--- src/rtl/step_batcher_if.sv ---
// step_batcher_if: commit/flush/halt inputs and batched step outputs of the step batcher
interface step_batcher_if #(
  parameter int CNT_WIDTH  = 4,
  parameter int STEP_WIDTH = 8
);
  logic                  commit_valid;
  logic [CNT_WIDTH-1:0]  commit_cnt;
  logic                  flush;
  logic                  simv_result;
  logic [STEP_WIDTH-1:0] step;
  logic                  flush_done;
  logic                  halted;
  logic                  overflow;
  logic [63:0]           total_steps;
  modport master (
    output commit_valid, commit_cnt, flush, simv_result,
    input  step, flush_done, halted, overflow, total_steps
  );
  modport slave (
    input  commit_valid, commit_cnt, flush, simv_result,
    output step, flush_done, halted, overflow, total_steps
  );
endinterface

--- src/rtl/step_batcher.sv ---
// step_batcher: batches per-cycle commit counts into capped step pulses with timeout, drain and halt
module step_batcher #(
  parameter int STEP_WIDTH = 8,
  parameter int CNT_WIDTH  = 4,
  parameter int ACC_WIDTH  = 16,
  parameter int BATCH      = 64,
  parameter int TIMEOUT    = 1000
) (
  input logic           clock,
  input logic           reset,
  step_batcher_if.slave bus
);
  localparam int TW = $clog2(TIMEOUT + 1);
  localparam logic [ACC_WIDTH-1:0] STEP_MAX = {{(ACC_WIDTH-STEP_WIDTH){1'b0}}, {STEP_WIDTH{1'b1}}};
  localparam logic [ACC_WIDTH-1:0] BATCH_V = ACC_WIDTH'(BATCH);
  typedef enum logic [1:0] {ACCUM, DRAIN, HALT} state_t;
  state_t               state;
  logic [ACC_WIDTH-1:0] acc;
  logic [TW-1:0]        timer;
  logic [ACC_WIDTH:0]   in_w;
  logic [ACC_WIDTH:0]   sum;
  logic [ACC_WIDTH-1:0] e;
  logic                 want;
  logic                 fire;
  logic                 sat;
  // e never exceeds acc, so the subtraction cannot underflow; only the add can carry out
  always_comb begin
    in_w = bus.commit_valid ? (ACC_WIDTH+1)'(bus.commit_cnt) : '0;
    want = (state == DRAIN && acc != '0) ||
           (state == ACCUM && (acc >= BATCH_V || (acc != '0 && timer == TW'(TIMEOUT - 1))));
    fire = want && !bus.simv_result;
    e    = fire ? (acc > STEP_MAX ? STEP_MAX : acc) : '0;
    sum  = {1'b0, acc} - {1'b0, e} + in_w;
    sat  = sum[ACC_WIDTH];
  end
  always_ff @(posedge clock) begin
    if (!reset) begin
      state           <= ACCUM;
      acc             <= '0;
      timer           <= '0;
      bus.step        <= '0;
      bus.flush_done  <= 1'b0;
      bus.halted      <= 1'b0;
      bus.overflow    <= 1'b0;
      bus.total_steps <= '0;
    end else begin
      acc             <= sat ? '1 : sum[ACC_WIDTH-1:0];
      bus.overflow    <= bus.overflow | sat;
      bus.step        <= e[STEP_WIDTH-1:0];
      bus.total_steps <= bus.total_steps + 64'(e);
      timer           <= (state != ACCUM || fire || acc == '0) ? '0 : timer + 1'b1;
      bus.flush_done  <= state == DRAIN && acc == '0 && !bus.simv_result;
      bus.halted      <= state == HALT || bus.simv_result;
      state           <= (state == HALT || bus.simv_result) ? HALT :
                         state == DRAIN ? (acc == '0 ? ACCUM : DRAIN) :
                         bus.flush ? DRAIN : ACCUM;
    end
  end
endmodule

--- src/flat_wrapper.sv ---
// flat-port wrapper written by rule: the top's interface ports become plain ports
module step_batcher_flat 
#(
  parameter int STEP_WIDTH = 8,
  parameter int CNT_WIDTH  = 4,
  parameter int ACC_WIDTH  = 16,
  parameter int BATCH      = 64,
  parameter int TIMEOUT    = 1000
)
  (clock, reset, bus_commit_valid, bus_commit_cnt, bus_flush, bus_simv_result, bus_step, bus_flush_done, bus_halted, bus_overflow, bus_total_steps);
  step_batcher_if #(.CNT_WIDTH(CNT_WIDTH), .STEP_WIDTH(STEP_WIDTH)) bus_i ();
  input logic clock;
  input logic reset;
  input wire logic [$bits(bus_i.commit_valid)-1:0] bus_commit_valid;
  input wire logic [$bits(bus_i.commit_cnt)-1:0] bus_commit_cnt;
  input wire logic [$bits(bus_i.flush)-1:0] bus_flush;
  input wire logic [$bits(bus_i.simv_result)-1:0] bus_simv_result;
  output wire logic [$bits(bus_i.step)-1:0] bus_step;
  output wire logic [$bits(bus_i.flush_done)-1:0] bus_flush_done;
  output wire logic [$bits(bus_i.halted)-1:0] bus_halted;
  output wire logic [$bits(bus_i.overflow)-1:0] bus_overflow;
  output wire logic [$bits(bus_i.total_steps)-1:0] bus_total_steps;
  assign bus_i.commit_valid = bus_commit_valid;
  assign bus_i.commit_cnt = bus_commit_cnt;
  assign bus_i.flush = bus_flush;
  assign bus_i.simv_result = bus_simv_result;
  assign bus_step = bus_i.step;
  assign bus_flush_done = bus_i.flush_done;
  assign bus_halted = bus_i.halted;
  assign bus_overflow = bus_i.overflow;
  assign bus_total_steps = bus_i.total_steps;
  step_batcher #(.STEP_WIDTH(STEP_WIDTH), .CNT_WIDTH(CNT_WIDTH), .ACC_WIDTH(ACC_WIDTH), .BATCH(BATCH), .TIMEOUT(TIMEOUT)) u_core (.clock(clock), .reset(reset), .bus(bus_i));
endmodule
--- config.mk ---
export PLATFORM = asap7
export DESIGN_NAME = step_batcher_flat
export DESIGN_NICKNAME = d
export VERILOG_FILES = /design/src/rtl/step_batcher_if.sv /design/src/rtl/step_batcher.sv /design/src/flat_wrapper.sv
export SDC_FILE = /design/constraint.sdc
export NUM_CORES = 1
export LEC_CHECK = 0
export BUFFER_PORTS_ARGS = -buffer_cell BUFx2_ASAP7_75t_R
export CAP_MARGIN = 15
export CELL_PAD_IN_SITES_DETAIL_PLACEMENT = 0
export CELL_PAD_IN_SITES_GLOBAL_PLACEMENT = 2
export CORE_AREA = 0.5 0.5 12.1 23.7
export CORNER = TC
export CTS_CLUSTER_DIAMETER = 8
export DETAILED_ROUTE_END_ITERATION = 12
export DIE_AREA = 0 0 12.6 24.2
export PLACE_DENSITY = 0.84
export SETUP_SLACK_MARGIN = 20.0
export SLEW_MARGIN = 20
export SYNTH_ARGS = -nofsm -noshare
export SYNTH_HDL_FRONTEND = slang
export SYNTH_SLANG_ARGS = --single-unit
--- constraint.sdc ---
# times in ps, capacitances in fF
create_clock -name clock -period 1065 [get_ports clock]
set_clock_uncertainty 10 [all_clocks]
set_input_delay 159.75 -clock clock [delete_from_list [all_inputs] [get_ports clock]]
set_output_delay 159.75 -clock clock [all_outputs]
set_load 1 [all_outputs]
======== Yosys cells after proc, flatten, opt, wreduce, memory -nomap -nowiden ========
Cells that the tools add are included.
operators by class
  add/subtract/negate cells ............... 4
  $mul .................................... 0
  div/mod/pow operators ................... 0
  $lt $le $gt $ge ......................... 2
  equal/unequal tests ..................... 3
  shift-type cells ........................ 0
  multiplexer cells ....................... 8
  bitwise operators ....................... 2
  reductions and logical operators ........ 18
operators by type and width
  kind                                                                count
  adder 64 x 16 -> 64 bit                                             1
  2-to-1 mux 16 bit                                                   3
  adder 17 bit                                                        1
  subtractor 16 x 16 -> 17 bit                                        1
  greater-or-equal comparator 16 x 7 -> 1 bit, second input constant  1
  greater-than comparator 16 x 8 -> 1 bit, second input constant      1
  zero test 16 bit                                                    1
  nonzero test 16 bit                                                 1
  adder 10 x 1 -> 10 bit, second input constant                       1
  equality test 10 bit, second input constant                         1
  logical AND 1 bit                                                   6
  logical OR 1 bit                                                    5
  2-to-1 mux 2 bit                                                    2
  2-to-1 mux 4 bit                                                    1
  OR reduction 2 bit                                                  2
  equality test 2 x 1 -> 1 bit, second input constant                 1
  equality test 2 bit, second input constant                          1
  zero test 2 bit                                                     1
  2-to-1 mux 1 bit                                                    2
  nonzero test 2 bit                                                  1
  zero test 1 bit                                                     1
  inverter 1 bit                                                      1
  bitwise OR 1 bit                                                    1
word-level totals
  bits in registers ....................... 103
  bits in latches ......................... 0
  memory bits (writable) .................. 0
  bits in read-only memories .............. 0
  output and inout port bits .............. 75
  word-level logic and storage cells ...... 46
  memories ................................ 0

======== Longest topological paths before layout ========
Gate-level depths: netlist of run 1.
  word-level depth ........................ 10
  depth in mapped cells ................... 21
  gate-level depth less buffers ........... 18

======== Worst setup path before layout of run 1 ========
OpenSTA, ideal clock, no wires.
  kind .................................... in2reg
  start point ............................. in bus_simv_result
  end point ............................... reg u_core.acc[10]
  library setup time ...................... 18.0 ps
  arrival time ............................ 783.5 ps
  data required time ...................... 1037.0 ps
  slack ................................... 253.5 ps
  cell stages on the path ................. 19
  path buffers ............................ 2
  cells stage by stage .................... INVx1 > NAND2x1 > AOI21x1 > NAND2x1 > BUFx2 > OR2x2 > INVx1 > FAx1 > FAx1 > MAJx2 > MAJx2 > AO22x1 > AO221x1 > OR4x1 > OR3x1 > AOI21x1 > AND2x2 > BUFx2 > OA21x2
between the ends
  word-level cells in the longest chain between the ends .. 6
RTL lines
  item                          line                RTL
  from (decl)                   flat_wrapper.sv:17  input wire logic [$bits(bus_i.simv_result)-1:0] bus_simv_result;
  zero test 1 bit               step_batcher.sv:31  fire = want && !bus.simv_result;
  logical AND 1 bit             step_batcher.sv:31
  2-to-1 mux 16 bit             step_batcher.sv:32  e = fire ? (acc > STEP_MAX ? STEP_MAX : acc) : '0;
  via u_core.e[1]               step_batcher.sv:22  logic [ACC_WIDTH-1:0] e;
  subtractor 16 x 16 -> 17 bit  step_batcher.sv:33  sum = {1'b0, acc} - {1'b0, e} + in_w;
  adder 17 bit                  step_batcher.sv:33
  2-to-1 mux 16 bit             step_batcher.sv:47  acc <= sat ? '1 : sum[ACC_WIDTH-1:0];
  to (signal assigned)          step_batcher.sv:47
  to (decl)                     step_batcher.sv:18  logic [ACC_WIDTH-1:0] acc;
The timed path passes the listed nets, and every way through them passes these cells.
A chain may end at the register's enable or synchronous reset.

======== Worst setup path after layout of run 1 ========
  start point ............................. reg u_core.acc[10]
  end point ............................... reg u_core.acc[13]
between the ends
  word-level cells in the longest chain between the ends .. 10
RTL lines
  item                                                                                                 line
  parallel branches: the longest is 6 deep, another holds greater-or-equal comparator 16 x 7 -> 1 bit  -
  2-to-1 mux 16 bit *                                                                                  step_batcher.sv:32
  via u_core.e[1]                                                                                      step_batcher.sv:22
  subtractor 16 x 16 -> 17 bit *                                                                       step_batcher.sv:33
  adder 17 bit *                                                                                       step_batcher.sv:33
  2-to-1 mux 16 bit *                                                                                  step_batcher.sv:47
Mark *: on every way through the listed nets, which the timed path passes.

==> impl_metrics.yaml, run 1 <==
cts:
  cts_resized: 0
  cts_tree: "built"
  cts_buffer_depth: 2
  postCtsSetupRepairBufs: 0
  root_buffer: "BUFx8"
  clk-insertion-delay-late_ps: 58
  clk_pin_slew_ps: 20
  cts_max_level: 3
  cts_buffers: 9
  hold_buffers: 0
  clock-sinks: 102
global_route:
  grt_pass1_vias: 7004
  grt_max_degree: 57
  grt_pass1_wl_mm: 3.686
  grt-ovfl-total: 0
  grt.total_usage_pct: 9.779
detailed_routing:
  firstDrtPassIters: 4
  drc: 0
  routed-via-count: 7316
  wl_m2_um: 772
  wl_mm: 2.402
  wl_m3_mm: 1.456
  wl_m4_um: 107
  ant_nets: 0
  wire_per_inst_um: 2.281
  drt_iter0_markers: 132
  viasPerCell: 6.948
pwr:
  switching_share_pct: 35.77
  clkPwrFrac_pct: 16.2
  p_int_uw: 322.2
  switching_power_uw: 179.5
  leakagePower_uw: 0.09591
  power_density_mw_per_mm2: 4599
  ir_drop_v: 0.001305
  pwr-share-seq_pct: 32.4
  combPwrFrac_pct: 51.4
worst_setup_path:
  crit_path_max_fanout: 16
  required_ps: 1101
  r2r_slack_ps: 227
  critPathBufInv: 1
  cp.arrival_ps: 874
  startpoint_type: "register"
  critPathSlowestCell: "DFFHQNx1"
  reg2reg_to: "u_core.acc[13]"
  critical_path_class: "reg2reg"
  worstSetupEndpointType: "register"
  worst-r2r-cell-count: 18
  cp_top_family: "simple AND/OR/NAND/NOR gates"
  slowest_delay_ps: 88
  cp_cell_sequence: "AND4x1, AND5x2, OAI21x1, NAND2x1, OR2x2, INVx1, FAx1, FAx1, MAJx2, MAJx2, AO22x1, AO221x1, OR4x1, OR3x1, AOI21x1, AND2x2, OR3x1, AND3x1"
  r2r_start: "u_core.acc[10]"
die:
  ios: 84
  core-area_um2: 265.2
  start_util_pct: 37.33
  die_width_um: 12.60
  dieArea_um2: 304.9
  die_height_um: 24.20
  placementRows: 85
flow_run:
  drv_cap: 0
sta:
  tightest_slew_ps: 182.9
  slew_headroom_pct: 42.84
  setup_viol: 0
  hold_viol_final: 0
  fmax_mhz: 1193
  rsz0062_at_grt: "no"
  setup_tns_ps: 0
  period_needed_ps: 838.3
  post-route-period-util_pct: 78.72
  maxSlewViolCount: 0
  hold_ws_ps: 53.88
hold_path:
  hold_end: "u_core.bus.total_steps[13]"
  hp-class: "reg2reg"
  worstHoldStart: "u_core.bus.total_steps[13]"
  whs_path_depth: 1
logic_synthesis:
  syn_inst: 823
  seq_area_frac_synth_pct: 30.04
  syn-num-nets: 837
  post-synth-top-area-cell: "DFFHQNx1"
  synth_area_um2: 99.00
  post_synth.cell_area_avg_um2: 0.1203
  ys_warn_count: 1
  synth_flop_cell: "DFFHQNx1"
  ys_ff_latch: 102
  synth_top_area_share_pct: 30.04
  ys_types: 43
  async_flop_share_pct: 0
  synthTopCellsByArea: "DFFHQNx1 (30%), XNOR2x2 (5.3%), INVx1 (4.9%), OR4x1 (4.8%), OR3x1 (4.6%)"
layout:
  fin_util_pct: 41.13
  drive_above_1_share_pct: 38.17
  area_growth_pct: 10.19
  antenna_cells: 0
  fillers: 1472
  layout.nets: 892
  seq_area_um2: 29.74
  multiInputGateArea_um2: 60.81
outcome:
  status: "completed"
placed_design:
  place_hpwl_mm: 1.896
  port-buffer-count: 83
  finalWeightedCongestion: 0.5263
how the worst max path moves through the flow:
| stage | end | startpoint | depth (start not counted) |
|---|---|---|---|
| 6_report | u_core.acc[13] | u_core.acc[10] | 18 |
| 2_1_floorplan | u_core.acc[10] | bus_simv_result | 19 |
| 3_3_place_gp | u_core.acc[13] | bus_simv_result | 19 |
| 5_1_grt | u_core.acc[13] | u_core.acc[10] | 18 |
| 3_5_place_dp | u_core.acc[13] | bus_simv_result | 19 |
| 4_1_cts | u_core.acc[13] | u_core.acc[8] | 18 |
synthesized netlist by cell type (23+ instances only):
master and count:
AND2x2 51, AND3x1 39, AO21x1 33, BUFx2 28, DFFHQNx1 102, INVx1 111
NAND2x1 39, NOR2x1 28, OA211x2 30, OA21x2 34, OAI21x1 23, OR2x2 48
OR3x1 52, OR4x1 47, XNOR2x2 33
sequential cells by signal, summed over array words and instances, names as in the netlist:
name and flops:
u_core.acc 16, u_core.timer 10, u_core.bus.overflow 1, u_core.bus.step 8, u_core.bus.flush_done 1, u_core.bus.total_steps 64, u_core.state 2
power by group through the flow:
stage | clock [µW] | combinational (µW) | sequential, µW
floorplan | 0 | 250 | 153
global placement | 0 | 258 | 167
detailed placement | 0 | 258 | 167
CTS | 82.6 | 259 | 162
global route | 86.1 | 270 | 164
finish | 81.3 | 258 | 162
metal layers:
layer  share of wire (%)  vias up  GRT usage (%)
M7                     0        -              0
M2                    32     4040          16.76
M6                     0        0              0
M1                     -     2940              -
M4                   4.5       47          1.957
M5                   2.7        0          3.077
M3                    61      289          24.65
cells by family (layout without fill, tap and decap cells):
| logic type | after synthesis | after routing | synth area share (%) |
|---|---|---|---|
| simple gates | 361 | 361 | 34.90 |
| fa+ha+maj | 16 | 16 | 2.489 |
| flops | 102 | 102 | 30.04 |
| compound gates | 150 | 150 | 17.39 |
| xor+xnor | 41 | 41 | 6.642 |
| buf+inv | 153 | 213 | 8.527 |
metrics by stage:
stage / setup slack, ps / power (µW) / cells / area [µm²]
4_1_cts: 227.2 / 504.3 / 1053 / 109.1
3_3_place_gp: 180.1 / 424.9 / 1037 / 106.7
5_1_grt: 195.2 / 520.1 / 1053 / 109.1
6_report: 226.7 / 501.7 / 1053 / 109.1
2_1_floorplan: 253.5 / 402.3 / 823 / 99.00
3_5_place_dp: 170.6 / 425.2 / 1037 / 106.7
cell usage in the layout, fill, tap and decap left out, drive strengths merged, types with 33 or more instances in the layout:
| cell type | synthesis | layout |
|---|---|---|
| AND3 | 39 | 39 |
| XNOR2 | 33 | 33 |
| AND2 | 54 | 54 |
| NAND2 | 40 | 40 |
| DFFHQN | 102 | 102 |
| OR4 | 47 | 47 |
| OR2 | 48 | 48 |
| OR3 | 52 | 52 |
| INV | 111 | 115 |
| BUF | 42 | 98 |
| AO21 | 36 | 36 |
| OA21 | 34 | 34 |
cell type report:
cell class	count	area share, %
well taps	170	4.544
clock buffers	12	1.885
inverters	111	4.451
multi-input cells	568	55.75
repair buffers	86	5.801
clock inverters	4	0.3074
flip-flops and latches	102	27.27
(Power assumes the default switching activity.)
==> run 2, diff against run 1 <==
==> constraint.sdc (replaced) <==
# times in ps, capacitances in fF
create_clock -name clock -period 785 [get_ports clock]
set_clock_uncertainty 10 [all_clocks]
set_input_delay 117.75 -clock clock [delete_from_list [all_inputs] [get_ports clock]]
set_output_delay 117.75 -clock clock [all_outputs]
set_load 1 [all_outputs]
==> impl_metrics.yaml, run 2 (synthesis results as in run 1) <==
pwr:
  power_density_mw_per_mm2: 6442
  clkPwrFrac_pct: 18.1
  p_int_uw: 463.5
  switching_share_pct: 35.46
  ir_drop_v: 0.001541
  pwr-share-seq_pct: 29.0
  combPwrFrac_pct: 52.9
  power.total_uw: 718.3
  switching_power_uw: 254.7
  leakagePower_uw: 0.09950
die:
  die_width_um: 12.60
  start_util_pct: 37.33
  dieArea_um2: 304.9
  core-area_um2: 265.2
  die_height_um: 24.20
  placementRows: 85
  ios: 84
global_route:
  grt.total_usage_pct: 9.853
  use_m4_pct: 1.814
  m3_usage_pct: 24.82
  grt_max_degree: 74
  grt-busiest-layer: "M3"
  grt_pass1_vias: 6960
  m2_usage_pct: 17.12
  grt_pass1_wl_mm: 3.708
  grt-ovfl-total: 0
hold_path:
  hold_end: "u_core.bus.total_steps[13]"
  whs_path_depth: 1
  hp-class: "reg2reg"
  worstHoldStart: "u_core.bus.total_steps[13]"
detailed_routing:
  routed-via-count: 7331
  ant_nets: 0
  wl_m3_mm: 1.473
  drt_iter0_markers: 143
  viasPerCell: 6.845
  drc: 0
  wl_mm: 2.432
  wl_m2_um: 798
  firstDrtPassIters: 3
  wl_m4_um: 99
  wire_per_inst_um: 2.271
worst_setup_path:
  reg2reg_to: "u_core.acc[13]"
  cp-startpoint: "u_core.timer[0]"
  worstSetupEndpointType: "register"
  critical_path_class: "reg2reg"
  required_ps: 820
  cp.arrival_ps: 772
  r2r_start: "u_core.timer[0]"
  crit_path_max_fanout: 16
  r2r_slack_ps: 49
  startpoint_type: "register"
  worst-r2r-cell-count: 19
sta:
  period_needed_ps: 736.4
  rsz0062_at_grt: "no"
  tightest_slew_ps: 234.1
  setup_viol: 0
  setup_tns_ps: 0
  hold_viol_final: 0
  maxSlewViolCount: 0
  fmax_mhz: 1358
  post-route-period-util_pct: 93.81
  hold_ws_ps: 53.79
  slew_headroom_pct: 26.85
layout:
  area_growth_pct: 12.64
  layout_common_cells: "INVx1 (111), DFFHQNx1 (102), BUFx2 (82), OR3x1 (52), AND2x2 (50)"
  fillers: 1401
  final_common_cell: "INVx1"
  layout.nets: 910
  top_register: "u_core.bus.total_steps"
  drive_above_1_share_pct: 39.40
  largest_reg_flops: 64
  antenna_cells: 0
  largestRegisters: "u_core.bus.total_steps x64, u_core.acc x16, u_core.timer x10"
placed_design:
  port-buffer-count: 83
  place_hpwl_mm: 1.921
  finalWeightedCongestion: 0.5317
cts:
  hold_buffers: 0
  clk-insertion-delay-late_ps: 60
  cts_max_level: 3
  clk_pin_slew_ps: 23
  cts_tree: "built"
  clock-sinks: 102
  root_buffer: "BUFx8"
  cts_buffer_depth: 2
  cts_buffers: 9
flow_run:
  drv_cap: 0
outcome:
  status: "completed"
run 2: cell type report:
| class | count | area (µm²) | area share (%) |
|---|---|---|---|
| clock buffers | 11 | 2.449 | 2.197 |
| clock inverters | 5 | 0.7290 | 0.6538 |
| inverters | 111 | 4.855 | 4.354 |
| multi-input cells | 568 | 60.87 | 54.59 |
| flip-flops and latches | 102 | 29.74 | 26.67 |
| well taps | 170 | 4.957 | 4.446 |
| repair buffers | 104 | 7.902 | 7.087 |
run 2: worst max-delay path: stages (launching register included):
cell and delay (ps):
DFFHQNx1 67, OR3x1 48, OR5x1 57, OAI21x1 33, NAND2x1 19, OR2x2 32
INVx1 19, FAx1 60, BUFx3 28, FAx1 26, MAJx2 39, MAJx2 31
AO22x1 28, AO221x1 39, OR4x1 44, OR3x1 33, AOI21x1 21, AND2x4 37
OR3x1 22, AND3x1 24
run 2: how the worst max path moves through the flow:
stage,endpoint,slack [ps],cells past startpoint
floorplan,u_core.acc[10],28,19
global placement,u_core.acc[13],27,19
detailed placement,u_core.acc[13],19,19
CTS,u_core.acc[13],21,18
global route,u_core.acc[13],28,19
finish,u_core.acc[13],49,19
run 2: power groups by stage:
stage	Sequential (µW)	Combinational [µW]	Clock (µW)
after global routing	209	395	138
final	208	380	130
after CTS	208	379	133
after detailed placement	215	377	0
after global placement	215	377	0
after floorplan	207	338	0
run 2: metrics by stage:
stage          instances  area, µm²  setup slack (ps)  utilization (%)
2_1_floorplan        823      99.00             28.07                -
3_3_place_gp        1054      108.2             26.84            40.79
3_5_place_dp        1054      108.2             18.97            40.79
4_1_cts             1070      111.4             20.74            41.99
5_1_grt             1071      111.5             28.15            42.05
6_report            1071      111.5             48.59            42.05
run 2: what timing repair did:
item,4_1_cts,5_1_grt
setup buffers,0,1
endpoints found under the hold margin,0,0
gates resized for setup,0,1
endpoints found under the setup margin,0,16
run 2: routing by layer:
layer | vias to the layer above | part of all wire [%]
M2 | 4045 | 33
M5 | 0 | 2.5
M1 | 2976 | -
M7 | - | 0
M6 | 0 | 0
M3 | 258 | 61
M4 | 52 | 4.1
